### config.mk
export PLATFORM = ihp-sg13g2
export DESIGN_NAME = fifo_pop_sched
export DESIGN_NICKNAME = d
export VERILOG_FILES = /design/src/rtl/fifo_sched_pkg.sv /design/src/rtl/fifo_pop_sched_rr_arbiter.sv /design/src/rtl/fifo_pop_sched.sv
export SDC_FILE = /design/constraint.sdc
export NUM_CORES = 1
export LEC_CHECK = 0
export BUFFER_PORTS_ARGS = -buffer_cell sg13g2_buf_2
export CORE_AREA = 20 20 83 86
export CTS_BUF_LIST = sg13g2_buf_16
export DETAILED_ROUTE_END_ITERATION = 7
export DIE_AREA = 0 0 103 106
export PLACE_DENSITY = 0.61
export SYNTH_ARGS = -nofsm -noshare
export SYNTH_HDL_FRONTEND = slang
export SYNTH_SLANG_ARGS = --single-unit
### constraint.sdc
create_clock -name clk -period 1.04 [get_ports clk]
set_clock_uncertainty 0.1 [all_clocks]
set_input_delay 0.156 -clock clk [delete_from_list [all_inputs] [get_ports clk]]
set_output_delay 0.156 -clock clk [all_outputs]
set_load 0.1 [all_outputs]
### src/rtl/fifo_sched_pkg.sv
// Shared constants and state encodings for the FIFO bank and its pop scheduler.
package fifo_sched_pkg;

    localparam int DATA_W    = 6;
    localparam int THR_W     = 2;
    localparam int FULL_DEF  = 3;
    localparam int EMPTY_DEF = 1;

    typedef enum logic [2:0] {
        ST_RESET  = 3'd0,
        ST_INIT   = 3'd1,
        ST_IDLE   = 3'd2,
        ST_ACTIVE = 3'd3,
        ST_ERROR  = 3'd4
    } state_e;

endpackage

### src/rtl/fifo_pop_sched_rr_arbiter.sv
// Stateless round-robin arbiter: first requester at or above ptr_i (modulo N) wins.
module rr_arbiter #(
    parameter int N  = 4,
    parameter int IW = $clog2(N)
) (
    input  logic [N-1:0]  req_i,
    input  logic          enable_i,
    input  logic [IW-1:0] ptr_i,
    output logic [N-1:0]  grant_o,
    output logic [IW-1:0] sel_o,
    output logic [IW-1:0] next_ptr_o
);

    logic          found;
    logic [IW-1:0] idx;

    // N is a power of two, so the IW-bit sum wraps modulo N for free.
    always_comb begin
        grant_o    = '0;
        sel_o      = '0;
        next_ptr_o = ptr_i;
        found      = 1'b0;
        idx        = '0;
        for (int k = 0; k < N; k++) begin
            idx = ptr_i + IW'(k);
            if (!found && req_i[idx]) begin
                found = 1'b1;
                if (enable_i) begin
                    grant_o[idx] = 1'b1;
                    sel_o        = idx;
                    next_ptr_o   = idx + 1'b1;
                end
            end
        end
    end

endmodule

### src/rtl/fifo_pop_sched.sv
// Pop scheduler and threshold controller for the FIFO bank: sequences
// RESET/INIT/IDLE/ACTIVE/ERROR and grants one round-robin pop per cycle.
module fifo_pop_sched #(
    parameter int NFIFO     = 4,
    parameter int THR_W     = fifo_sched_pkg::THR_W,
    parameter int FULL_DEF  = fifo_sched_pkg::FULL_DEF,
    parameter int EMPTY_DEF = fifo_sched_pkg::EMPTY_DEF,
    parameter int SEL_W     = $clog2(NFIFO)
) (
    input  logic             clk,
    input  logic             reset,
    input  logic             init,
    input  logic [THR_W-1:0] umbral_full_in,
    input  logic [THR_W-1:0] umbral_empty_in,
    input  logic [NFIFO-1:0] fifo_empty,
    input  logic [NFIFO-1:0] fifo_error,
    input  logic             down_almost_full,
    output logic [NFIFO-1:0] pop,
    output logic [SEL_W-1:0] sel,
    output logic [THR_W-1:0] umbral_full,
    output logic [THR_W-1:0] umbral_empty,
    output logic [2:0]       state,
    output logic             idle_out,
    output logic             active_out,
    output logic             error_out
);

    import fifo_sched_pkg::*;

    state_e             state_q, state_d;
    logic [SEL_W-1:0]   ptr_q, ptr_d;
    logic [THR_W-1:0]   full_q, full_d;
    logic [THR_W-1:0]   empty_q, empty_d;
    logic [SEL_W-1:0]   next_ptr;
    logic               grant_en;

    // Handshake: pop[i] is a single-cycle strobe; FIFO i is popped on every
    // rising edge where it is high. down_almost_full is the inverted ready of
    // the shared output path and suppresses pop in the same cycle.
    assign grant_en = (state_q == ST_ACTIVE) && !down_almost_full;

    rr_arbiter #(
        .N  (NFIFO),
        .IW (SEL_W)
    ) u_arb (
        .req_i      (~fifo_empty),
        .enable_i   (grant_en),
        .ptr_i      (ptr_q),
        .grant_o    (pop),
        .sel_o      (sel),
        .next_ptr_o (next_ptr)
    );

    always_ff @(posedge clk or posedge reset) begin
        if (reset) begin
            state_q <= ST_RESET;
            ptr_q   <= '0;
            full_q  <= THR_W'(FULL_DEF);
            empty_q <= THR_W'(EMPTY_DEF);
        end else begin
            state_q <= state_d;
            ptr_q   <= ptr_d;
            full_q  <= full_d;
            empty_q <= empty_d;
        end
    end

    always_comb begin
        state_d = state_q;
        full_d  = full_q;
        empty_d = empty_q;
        ptr_d   = (|pop) ? next_ptr : ptr_q;
        case (state_q)
            ST_RESET: state_d = ST_INIT;
            ST_INIT: begin
                full_d  = umbral_full_in;
                empty_d = umbral_empty_in;
                if (!init) begin
                    state_d = (umbral_full_in > umbral_empty_in) ? ST_IDLE : ST_ERROR;
                end
            end
            ST_IDLE: begin
                if (init) begin
                    state_d = ST_INIT;
                end else if (!(&fifo_empty)) begin
                    state_d = ST_ACTIVE;
                end
            end
            ST_ACTIVE: begin
                if (&fifo_empty) begin
                    state_d = ST_IDLE;
                end
            end
            ST_ERROR: state_d = ST_ERROR;
            default:  state_d = ST_ERROR;
        endcase
        // A FIFO error overrides every other transition once out of RESET.
        if ((state_q != ST_RESET) && (|fifo_error)) begin
            state_d = ST_ERROR;
        end
    end

    assign umbral_full  = full_q;
    assign umbral_empty = empty_q;
    assign state        = state_q;
    assign idle_out     = (state_q == ST_IDLE);
    assign active_out   = (state_q == ST_ACTIVE);
    assign error_out    = (state_q == ST_ERROR);

endmodule

Word-level counts from Yosys, hierarchy flattened
Cells that the tools add are included.
Widths: inputs -> output; s select.
- order comparisons: 9
- muxes and demuxes: 50
- $add $sub $neg: 6
- equality and inequality tests: 7
- reduce and logical (&&, ||, !) cells: 19
- bitwise gates (word level): 4
- operator list (kind ; number):
    $mux 2 ; 16
    $mux 4 ; 8
    $mux 3 ; 6
    $lt 2x3->1 const B ; 4
    $or 4x4->4 ; 3
    $pmux 3 s4 ; 1
    $mux 1 ; 11
    $logic_and 1x1->1 ; 9
    $add 2x1->2 const B ; 4
    $bmux 1 s2 ; 4
    $demux 1 s2 ; 4
    $ge 2x1->1 const B ; 4
    $reduce_or 4->1 ; 2
    $eq 3x2->1 const B ; 2
    $add 2x2->2 const B ; 2
    $logic_not 1->1 ; 4
    $ne 4x3->1 const B ; 1
    $not 4->4 ; 1
    $reduce_and 4->1 ; 1
    $eq 3x1->1 const B ; 1
    $eq 3x3->1 const B ; 1
    $logic_not 3->1 ; 1
    $ne 3x1->1 const B ; 1
    $ne 3x3->1 const B ; 1
    other kinds (3) ; 3
- output and inout bits: 16
- word-level logic and storage cells: 99
- register bits: 9

Logic depth before layout (Yosys ltp)
Gate-level depths: netlist of the first run.
- word-level depth: 16
- gate-level depth with buffers: 5
- gate-level depth less buffers: 4

Modules after synthesis
A second synthesis of the first run with hierarchy kept.
- cells, all modules: 119
- area, all modules: 1469.6 µm²
- by module, submodules not included (module ; cells an instance ; instances ; area each (µm²)):
    fifo_pop_sched ; 54 ; 1 ; 869.1
    rr_arbiter ; 65 ; 1 ; 600.5

Worst setup path before layout of the first run
OpenSTA, ideal clock, no wires.
- path type: register to output
- from: reg state_q[1] (netlist: state[1])
- to: out pop[0]
- required time: 0.784 ns
- cell stages (with the launch flop): 5
- path slack: -1.041 ns
- arrival time: 1.825 ns
- path buffers: 1
- cell sequence: dfrbpq_1 nand3b_1 or2_1 buf_4 nor3_1
- longest elaborated chain between the ends: 13
- ends and longest elaborated chain (element ; RTL line ; text):
    start: declaration ; fifo_pop_sched.sv:30 ; state_e state_q, state_d;
    start signal: assignment ; fifo_pop_sched.sv:61 ; state_q <= state_d;
    $eq 3x2->1 (*) ; fifo_pop_sched.sv:40 ; assign grant_en = (state_q == ST_ACTIVE) && !down_almost_full;
    $logic_and 1x1->1 (*) ; fifo_pop_sched.sv:40 ;
    $mux 4 ; fifo_pop_sched_rr_arbiter.sv:28 ; if (enable_i) begin
    $mux 4 ; fifo_pop_sched_rr_arbiter.sv:26 ; if (!found && req_i[idx]) begin
    $or 4x4->4 (no source line) ; -- ;
    $mux 4 ; fifo_pop_sched_rr_arbiter.sv:28 ;
    $mux 4 ; fifo_pop_sched_rr_arbiter.sv:26 ;
    $or 4x4->4 (no source line) ; -- ;
    $mux 4 ; fifo_pop_sched_rr_arbiter.sv:28 ;
    $mux 4 ; fifo_pop_sched_rr_arbiter.sv:26 ;
    $or 4x4->4 (no source line) ; -- ;
    $mux 4 ; fifo_pop_sched_rr_arbiter.sv:28 ;
    $mux 4 (*) ; fifo_pop_sched_rr_arbiter.sv:26 ;
    end: declaration ; fifo_pop_sched.sv:18 ; output logic [NFIFO-1:0] pop,
Every way passes the cells marked *; elsewhere a longest branch is shown, timed or not.

Worst setup path after layout of the first run
- from: reg ptr_q[1]
- to: out sel[1]
- longest elaborated chain between the ends: 12
- ends and longest elaborated chain (element ; RTL line ; text):
    start: declaration ; fifo_pop_sched.sv:31 ; logic [SEL_W-1:0] ptr_q, ptr_d;
    start signal: assignment ; fifo_pop_sched.sv:62 ; ptr_q <= ptr_d;
    parallel branches: the longest is 11 deep, another holds $add 2x1->2 ; -- ;
    $mux 2 (*) ; fifo_pop_sched_rr_arbiter.sv:26 ;
    end: declaration ; fifo_pop_sched.sv:19 ; output logic [SEL_W-1:0] sel,
Every way passes the cells marked *. The select of a mux whose other input is x is not followed.

==> flow_summary.ini, run 1 <==
[synthesis]
ys.flop_type = dfrbpq_1
yosys_warnings = 1
synthesis.area_mm2 = 0.00125
ys_seq_elements = 9
syn-num-nets = 111
seq_area_frac_synth_pct = 35.2
syn_area_per_cell_um2 = 13.2
synth_cells = 95
synth_cell_type_count = 23

[detailed_routing]
vias_per_cell = 5.51
metal3WireLength_um = 1390
wire_per_inst_um = 21.4
drc = 0
route.vias.total = 882
metal2_length_um = 1850
routed_wl_um = 3420
route.metal4.wl_um = 178
ant_nets = 0
drt_iter0_markers = 69
drtPass1Iterations = 4

[hold_path]
holdPathEnd = umbral_full[0]
hp-class = in2reg
whs_path_depth = 2
hp-start = umbral_full_in[0]

[pwr]
power_density_mw_per_mm2 = 574
leakage_nw = 120
power_mw = 1.25
ir_worst_vdd_mv = 3.21

[final_layout]
final_common_cell = buf_1
antenna_cells = 0
seq_area_um2 = 450
multi_input_area_um2 = 728
drive_above_1_share_pct = 33.8
finalNetCount = 177
final_cell_mix = buf_1 (31), buf_2 (26), o21ai_1 (13)
area_growth_pct = 74.0
num-fill-cells = 213

[place]
port_buffers = 31
dp_slack_ps = -109
dpl.hpwl_um = 2790
gp_congestion = 0.520

[die]
die_area_mm2 = 0.0109
core-area_mm2 = 0.00377
nWellTaps = 0
io_pins = 32
start_util_pct = 33.2
die_h_um = 106
die-width_um = 103
fp-row-count = 16

[grt]
grt_pass1_wl_um = 5370
grt_usage_pct = 4.50
grt_max_degree = 9
grt_pass1_vias = 849
gr-total-overflow = 0
antenna_found_initial = 0

[status]
status = complete, but fails checks
violations = negative setup slack

[setup_path]
reg2regPathDepth = 5
worstPathArrival_ps = 990
cpPeakStageDelay_ps = 210
end_kind = primary output
required_ps = 780
critPathMaxFanout = 6
r2r-end = ptr_q[0]
regToRegSetupSlack_ps = -40
cp_num_buf_inv = 2
slowest_stage = dfrbpq_2
timing.rr.start = state[2]
worstPathCellList = nor2b_2 > nand2b_1 > a21o_1 > a221oi_1 > buf_2 > buf_16
crit_type = reg2out
cp-start-kind = flop
crit_family = compound AO/OA/AOI/OAI gates

[job]
drv_cap = 0

[timing]
fin_crit_ps = 1250
slew_violations = 0
fin_worst_hold_slack_ps = 78.6
setup_viol = 7
post-route-period-util_pct = 120
hold_violations = 0
worst_slew_pin_slew_ps = 281
fmaxAchievable_mhz = 801
slew-limit-headroom_pct = 88.8
setup_slack_ps = -209
rsz0062_at_grt = true
fanout_violations = 0

[clock_tree]
clockBufferDepth = 2
clkSinkCount = 9
htree_levels = 1
cts_root_buf = buf_16
cts_tree = done
clk_pin_slew_ps = 20
cts_made_buffers = 3
clk-insertion-delay-late_ps = 120
[how the worst max path moves through the flow]
stage,startpoint,to,slack [ps],cells after the start
finish,ptr_q[1],sel[1],-210,6
CTS,ptr_q[1],sel[1],-190,6
floorplan,state[1],sel[0],-700,4
global placement,fifo_empty[0],sel[1],-80,7
global route,ptr_q[1],sel[1],-270,6
detailed placement,ptr_q[1],sel[1],-110,6
[per-layer routing]
metal   track usage, %  part of all wire, %
Metal5               0                    0
Metal4               0                  5.2
Metal3            5.96                   41
Metal2            13.1                   54
[worst register-to-register path, stage by stage, from the launching register on]
cell	delay, ps
dfrbpq_2	180
nand3b_1	120
or2_2	210
buf_1	120
nand3b_1	110
mux2_1	120
[Yosys cell counts, drive strengths merged (4+ instances only)]
| cell type | count | area (um2) |
|---|---|---|
| nor2b | 5 | 45.4 |
| nor2 | 8 | 58.1 |
| inv | 10 | 56.2 |
| a21oi | 4 | 36.3 |
| dfrbpq | 9 | 441 |
| nand2b | 6 | 54.4 |
| buf | 5 | 65.3 |
| a22oi | 4 | 43.4 |
| o21ai | 13 | 118 |
| or2 | 5 | 45.4 |
| nand2 | 8 | 58.1 |
| a221oi | 5 | 72.6 |
[through the flow]
step / cells / setup TNS, ps / utilization [%] / area [um2]
finish: 160 / -1000 / 57.8 / 2180
CTS: 158 / -1060 / 56.7 / 2140
floorplan: 95 / -3480 / - / 1280
global placement: 153 / -349 / 52.0 / 1960
detailed placement: 153 / -507 / 52.0 / 1960
global route: 160 / -1430 / 57.8 / 2180
[where the power goes]
group	switching (mW)	internal (mW)
Clock	0.119	0.422
Combinational	0.138	0.0792
Sequential	0.00829	0.486
[layout make-up]
cell class	count	share of cell area, %
multi-input combinational	71	33.4
clock buffer	3	6.24
inverter	10	2.66
sequential	9	20.6
timing repair buffer	66	36.9
clock inverter	1	0.250
[sequential cells by signal, summed over array words and instances (netlist names)]
name and flops:
state 3, ptr_q 2, umbral_empty 2, umbral_full 2
[cells by family (layout without fill, tap and decap cells)]
kind of cell	count (synthesis)	after routing	share of synthesized area, %
buffers and inverters	15	80	9.70
AO/OA/AOI/OAI	28	28	23.6
AND/OR/NAND/NOR	41	41	28.7
multiplexers	2	2	2.89
flip-flops	9	9	35.2
[repair_timing]
item                                    4_1_cts  5_1_grt
setup buffers                                 1        4
endpoints found under the setup margin       10       12
hold buffers                                  0        0
pin swaps                                     2        6
resized for setup                             6        8
Power figures use the tool's default switching activity.
==> run 2, diff against run 1 <==
MAX_ROUTING_LAYER = Metal4   (was unset)
==> run 2 against run 1 <==
  * The run still ends with negative setup slack unresolved
  * Sequential cell count is the same
  * Sequential share of layout area stayed put
  * Global-route usage is 1.8 points higher
  * Critical endpoint unchanged
==> flow_summary.ini, run 2 (synthesis gave the netlist of run 1 again) <==
[clock_tree]
clk-insertion-delay-late_ps = 120
cts_tree = done
cts_root_buf = buf_16
clkSinkCount = 9
cts_made_buffers = 3
htree_levels = 1
holdBufCountCts = 0
clockBufferDepth = 2
clk_pin_slew_ps = 20

[hold_path]
hp-class = in2reg

[final_layout]
multi_input_area_um2 = 728
area_growth_pct = 74.0
num-fill-cells = 213
final_common_cell = buf_1
finalNetCount = 177
final_cell_mix = buf_1 (31), buf_2 (26), o21ai_1 (13)
drive_above_1_share_pct = 33.8
largest_register_ffs = 3
design_area_mm2 = 0.00218
antenna_cells = 0
seq_area_um2 = 450

[detailed_routing]
dr.max_layer_used = Metal4
metal2_length_um = 1960
route.vias.total = 875
routed_wl_um = 3450
route.metal4.wl_um = 84
vias_per_cell = 5.47
drc = 0
wire_per_inst_um = 21.6
drtPass1Iterations = 4
drt_iter0_markers = 50
ant_nets = 0
metal3WireLength_um = 1410

[pwr]
seqPwrFrac_pct = 39.4
clkPwrFrac_pct = 43.2
p_sw_share_pct = 21.3
p_int_mw = 0.988
ir_worst_vdd_mv = 3.21
combPwrFrac_pct = 17.3
leakage_nw = 120
power_density_mw_per_mm2 = 575
p_switching_mw = 0.267

[setup_path]
crit_type = reg2out
crit_family = compound AO/OA/AOI/OAI gates
end_kind = primary output
cpPeakStageDelay_ps = 210
critPathMaxFanout = 6
worstPathCellList = nor2b_2 > nand2b_1 > a21o_1 > a221oi_1 > buf_2 > buf_16
cp-start-kind = flop
worstPathArrival_ps = 990
cp_num_buf_inv = 2
slowest_stage = dfrbpq_2
required_ps = 780

[timing]
fmaxAchievable_mhz = 801
slew_violations = 0
slew-limit-headroom_pct = 88.3
fin_worst_hold_slack_ps = 77.8
post-route-period-util_pct = 120
setup_viol = 7
setup_slack_ps = -209
hold_violations = 0
rsz0062_at_grt = true
fin_crit_ps = 1250
fanout_violations = 0
worst_slew_pin_slew_ps = 294

[die]
io_pins = 32
nWellTaps = 0
die_h_um = 106
fp-row-count = 16
start_util_pct = 33.2
core-area_mm2 = 0.00377
die-width_um = 103
die_area_mm2 = 0.0109

[place]
gp_congestion = 0.644
dpl.hpwl_um = 2790
dp_slack_ps = -109
place_area_mm2 = 0.00196
port_buffers = 31

[status]
status = complete, but fails checks
violations = negative setup slack

[grt]
grt_pass1_vias = 853
grt_max_degree = 9
grt_pass1_wl_um = 5370
gr-total-overflow = 0
grt_usage_pct = 6.31
antenna_found_initial = 0

[job]
drv_cap = 0
## run 2: worst reg2reg max path: cells and delay by family (launching register included)
kind / cells / stage delay (ps)
and+or+nand+nor: 3 / 440
DFF: 1 / 180
buffers and inverters: 1 / 120
muxes: 1 / 120
## run 2: metrics by stage
step / cells / setup TNS [ps] / total power [mW] / util (%)
after detailed placement: 153 / -507 / 0.704 / 52.0
after floorplan: 95 / -3480 / 0.630 / -
after global placement: 153 / -349 / 0.701 / 52.0
after CTS: 158 / -1060 / 1.26 / 56.7
after global routing: 160 / -1430 / 1.30 / 57.8
final: 160 / -1030 / 1.25 / 57.8
## run 2: worst paths after layout
check / startpoint / endpoint / slack (ps) / cells after the start
min in group asynchronous: reset / state[0] / 300 / 2
max in group asynchronous: reset / ptr_q[0] / 420 / 3
worst min-delay path: umbral_full_in[0] / umbral_full[0] / 80 / 2
worst max register to register: state[2] / ptr_q[0] / -50 / 5
worst max-delay path: ptr_q[1] / sel[1] / -210 / 6
worst min register to register: umbral_full[0] / umbral_full[0] / 200 / 2
## run 2: metal layers
metal / vias to the layer above / global-route usage, %
Metal5: - / -
Metal1: 466 / -
Metal3: 20 / 5.96
Metal2: 389 / 13.1
Metal4: 0 / 0
## run 2: layout make-up
type | instances | area share (%)
repair buffers | 66 | 36.9
multi-input cells | 71 | 33.4
flip-flops and latches | 9 | 20.6
clock buffers | 3 | 6.24
inverters | 10 | 2.66
clock inverters | 1 | 0.250
## run 2: timing repair
action / in CTS / in global routing
pin swaps: 2 / 6
gates resized for setup: 6 / 8
cloned: 0 / 0
setup endpoints to repair: 10 / 12
setup buffers: 1 / 4
## run 2: power groups by stage
stage	Sequential [mW]	Combinational [mW]	Clock, mW
after detailed placement	0.496	0.208	0
final	0.495	0.217	0.543
after floorplan	0.511	0.119	0
after global routing	0.496	0.235	0.566
after global placement	0.495	0.205	0
after CTS	0.494	0.214	0.549
==> run 3, diff against run 2 <==
SETUP_SLACK_MARGIN = 0.1   (was unset)
==> run 3 against run 2 <==
  * The run still ends with negative setup slack unresolved
  * Sequential share of layout area decreased by 2.2 points
  * Clock power about the same
  * Via count increased by 9.1%
  * Critical endpoint unchanged
==> flow_summary.ini, run 3 (synthesis gave the netlist of run 1 again) <==
[detailed_routing]
metal2_length_um = 2110
drt_iter0_markers = 66
route.vias.total = 955
route.metal4.wl_um = 194
vias_per_cell = 5.49
wire_per_inst_um = 21.5
dr.max_layer_used = Metal4
drtPass1Iterations = 6
metal3WireLength_um = 1440
routed_wl_um = 3740
drc = 0
ant_nets = 0

[setup_path]
end_kind = primary output
required_ps = 780
crit_family = compound AO/OA/AOI/OAI gates
worstPathCellList = nor2b_2 > nand2b_1 > a21o_1 > a221oi_1 > buf_2 > buf_16
slowest_stage = dfrbpq_2
cp-start-kind = flop
critPathMaxFanout = 6
cpPeakStageDelay_ps = 210
cp_num_buf_inv = 2
worstPathArrival_ps = 990
crit_type = reg2out

[timing]
slew-limit-headroom_pct = 86.3
worst_slew_pin_slew_ps = 343
rsz0062_at_grt = true
finalSetupTns_ps = -1090
post-route-period-util_pct = 120
fin_worst_hold_slack_ps = 82.8
fmaxAchievable_mhz = 801
setup_slack_ps = -208
fin_crit_ps = 1250
hold_violations = 0
slew_violations = 0
setup_viol = 10
fanout_violations = 0

[status]
status = complete, but fails checks
violations = negative setup slack

[clock_tree]
holdBufCountCts = 0
cts_made_buffers = 3
cts_root_buf = buf_16
clockBufferDepth = 2
clk_pin_slew_ps = 20
htree_levels = 1
cts_tree = done
clkSinkCount = 9
clk-insertion-delay-late_ps = 120

[place]
port_buffers = 31
dpl.hpwl_um = 2640
place_inst = 154
gp_congestion = 0.648
place_area_mm2 = 0.00196
dp_slack_ps = -106

[pwr]
power_mw = 1.27
power_density_mw_per_mm2 = 520
ir_worst_vdd_mv = 1.55
leakage_nw = 113

[grt]
grt_pass1_vias = 904
grt_usage_pct = 6.23
grt_max_degree = 9
grt_pass1_wl_um = 5370
antenna_found_initial = 0
gr-total-overflow = 0

[die]
io_pins = 32
die_area_mm2 = 0.0109
core-area_mm2 = 0.00377
nWellTaps = 0
die-width_um = 103
die_h_um = 106
fp-row-count = 16
start_util_pct = 33.2

[final_layout]
fin_util_pct = 64.6
final_cell_mix = buf_1 (38), buf_2 (29), o21ai_1 (13)
drive_above_1_share_pct = 39.7
design_area_mm2 = 0.00244
stdcell_count = 174
antenna_cells = 0
finalNetCount = 191
largest_register_ffs = 3
final_common_cell = buf_1
area_growth_pct = 94.5

[job]
drv_cap = 0

[hold_path]
hp-class = in2reg
-- run 3: layer usage --
layer | global-route usage, % | up-vias
Metal3 | 6.09 | 35
Metal2 | 12.6 | 428
Metal5 | - | -
Metal4 | 0 | 0
Metal1 | - | 492
-- run 3: timing repair --
item | CTS | global route
gates resized for setup | 17 | 23
pin swaps | 4 | 7
setup buffers | 11 | 5
endpoints found under the setup margin | 14 | 19
cloned | 0 | 0
-- run 3: report_power, final --
group          switching, mW  internal (mW)
registers            0.00957          0.486
clock network          0.121          0.422
logic                  0.141         0.0871
total                  0.272          0.995
-- run 3: cell type report --
class | instances | area, um2
clock buffer | 3 | 136
clock inverter | 1 | 5.44
fill | 185 | 1340
inverter | 10 | 70.8
multi-input combinational | 71 | 757
sequential | 9 | 450
timing repair buffer | 80 | 1020
-- run 3: worst paths after layout --
check | from | to | slack [ps] | cells past startpoint
max | ptr_q[1] | sel[1] | -210 | 6
min | umbral_full_in[0] | umbral_full[0] | 80 | 2
max reg2reg | state[2] | ptr_q[0] | -100 | 6
min reg2reg | umbral_full[0] | umbral_full[0] | 200 | 2
max in group asynchronous | reset | ptr_q[0] | 410 | 3
min in group asynchronous | reset | state[2] | 310 | 2
-- run 3: worst register-to-register path, stage by stage, from the launching register on --
cell	delay [ps]
dfrbpq_2	180
nand3b_1	130
or2_2	210
buf_1	90
buf_2	90
nand3b_1	110
mux2_1	120
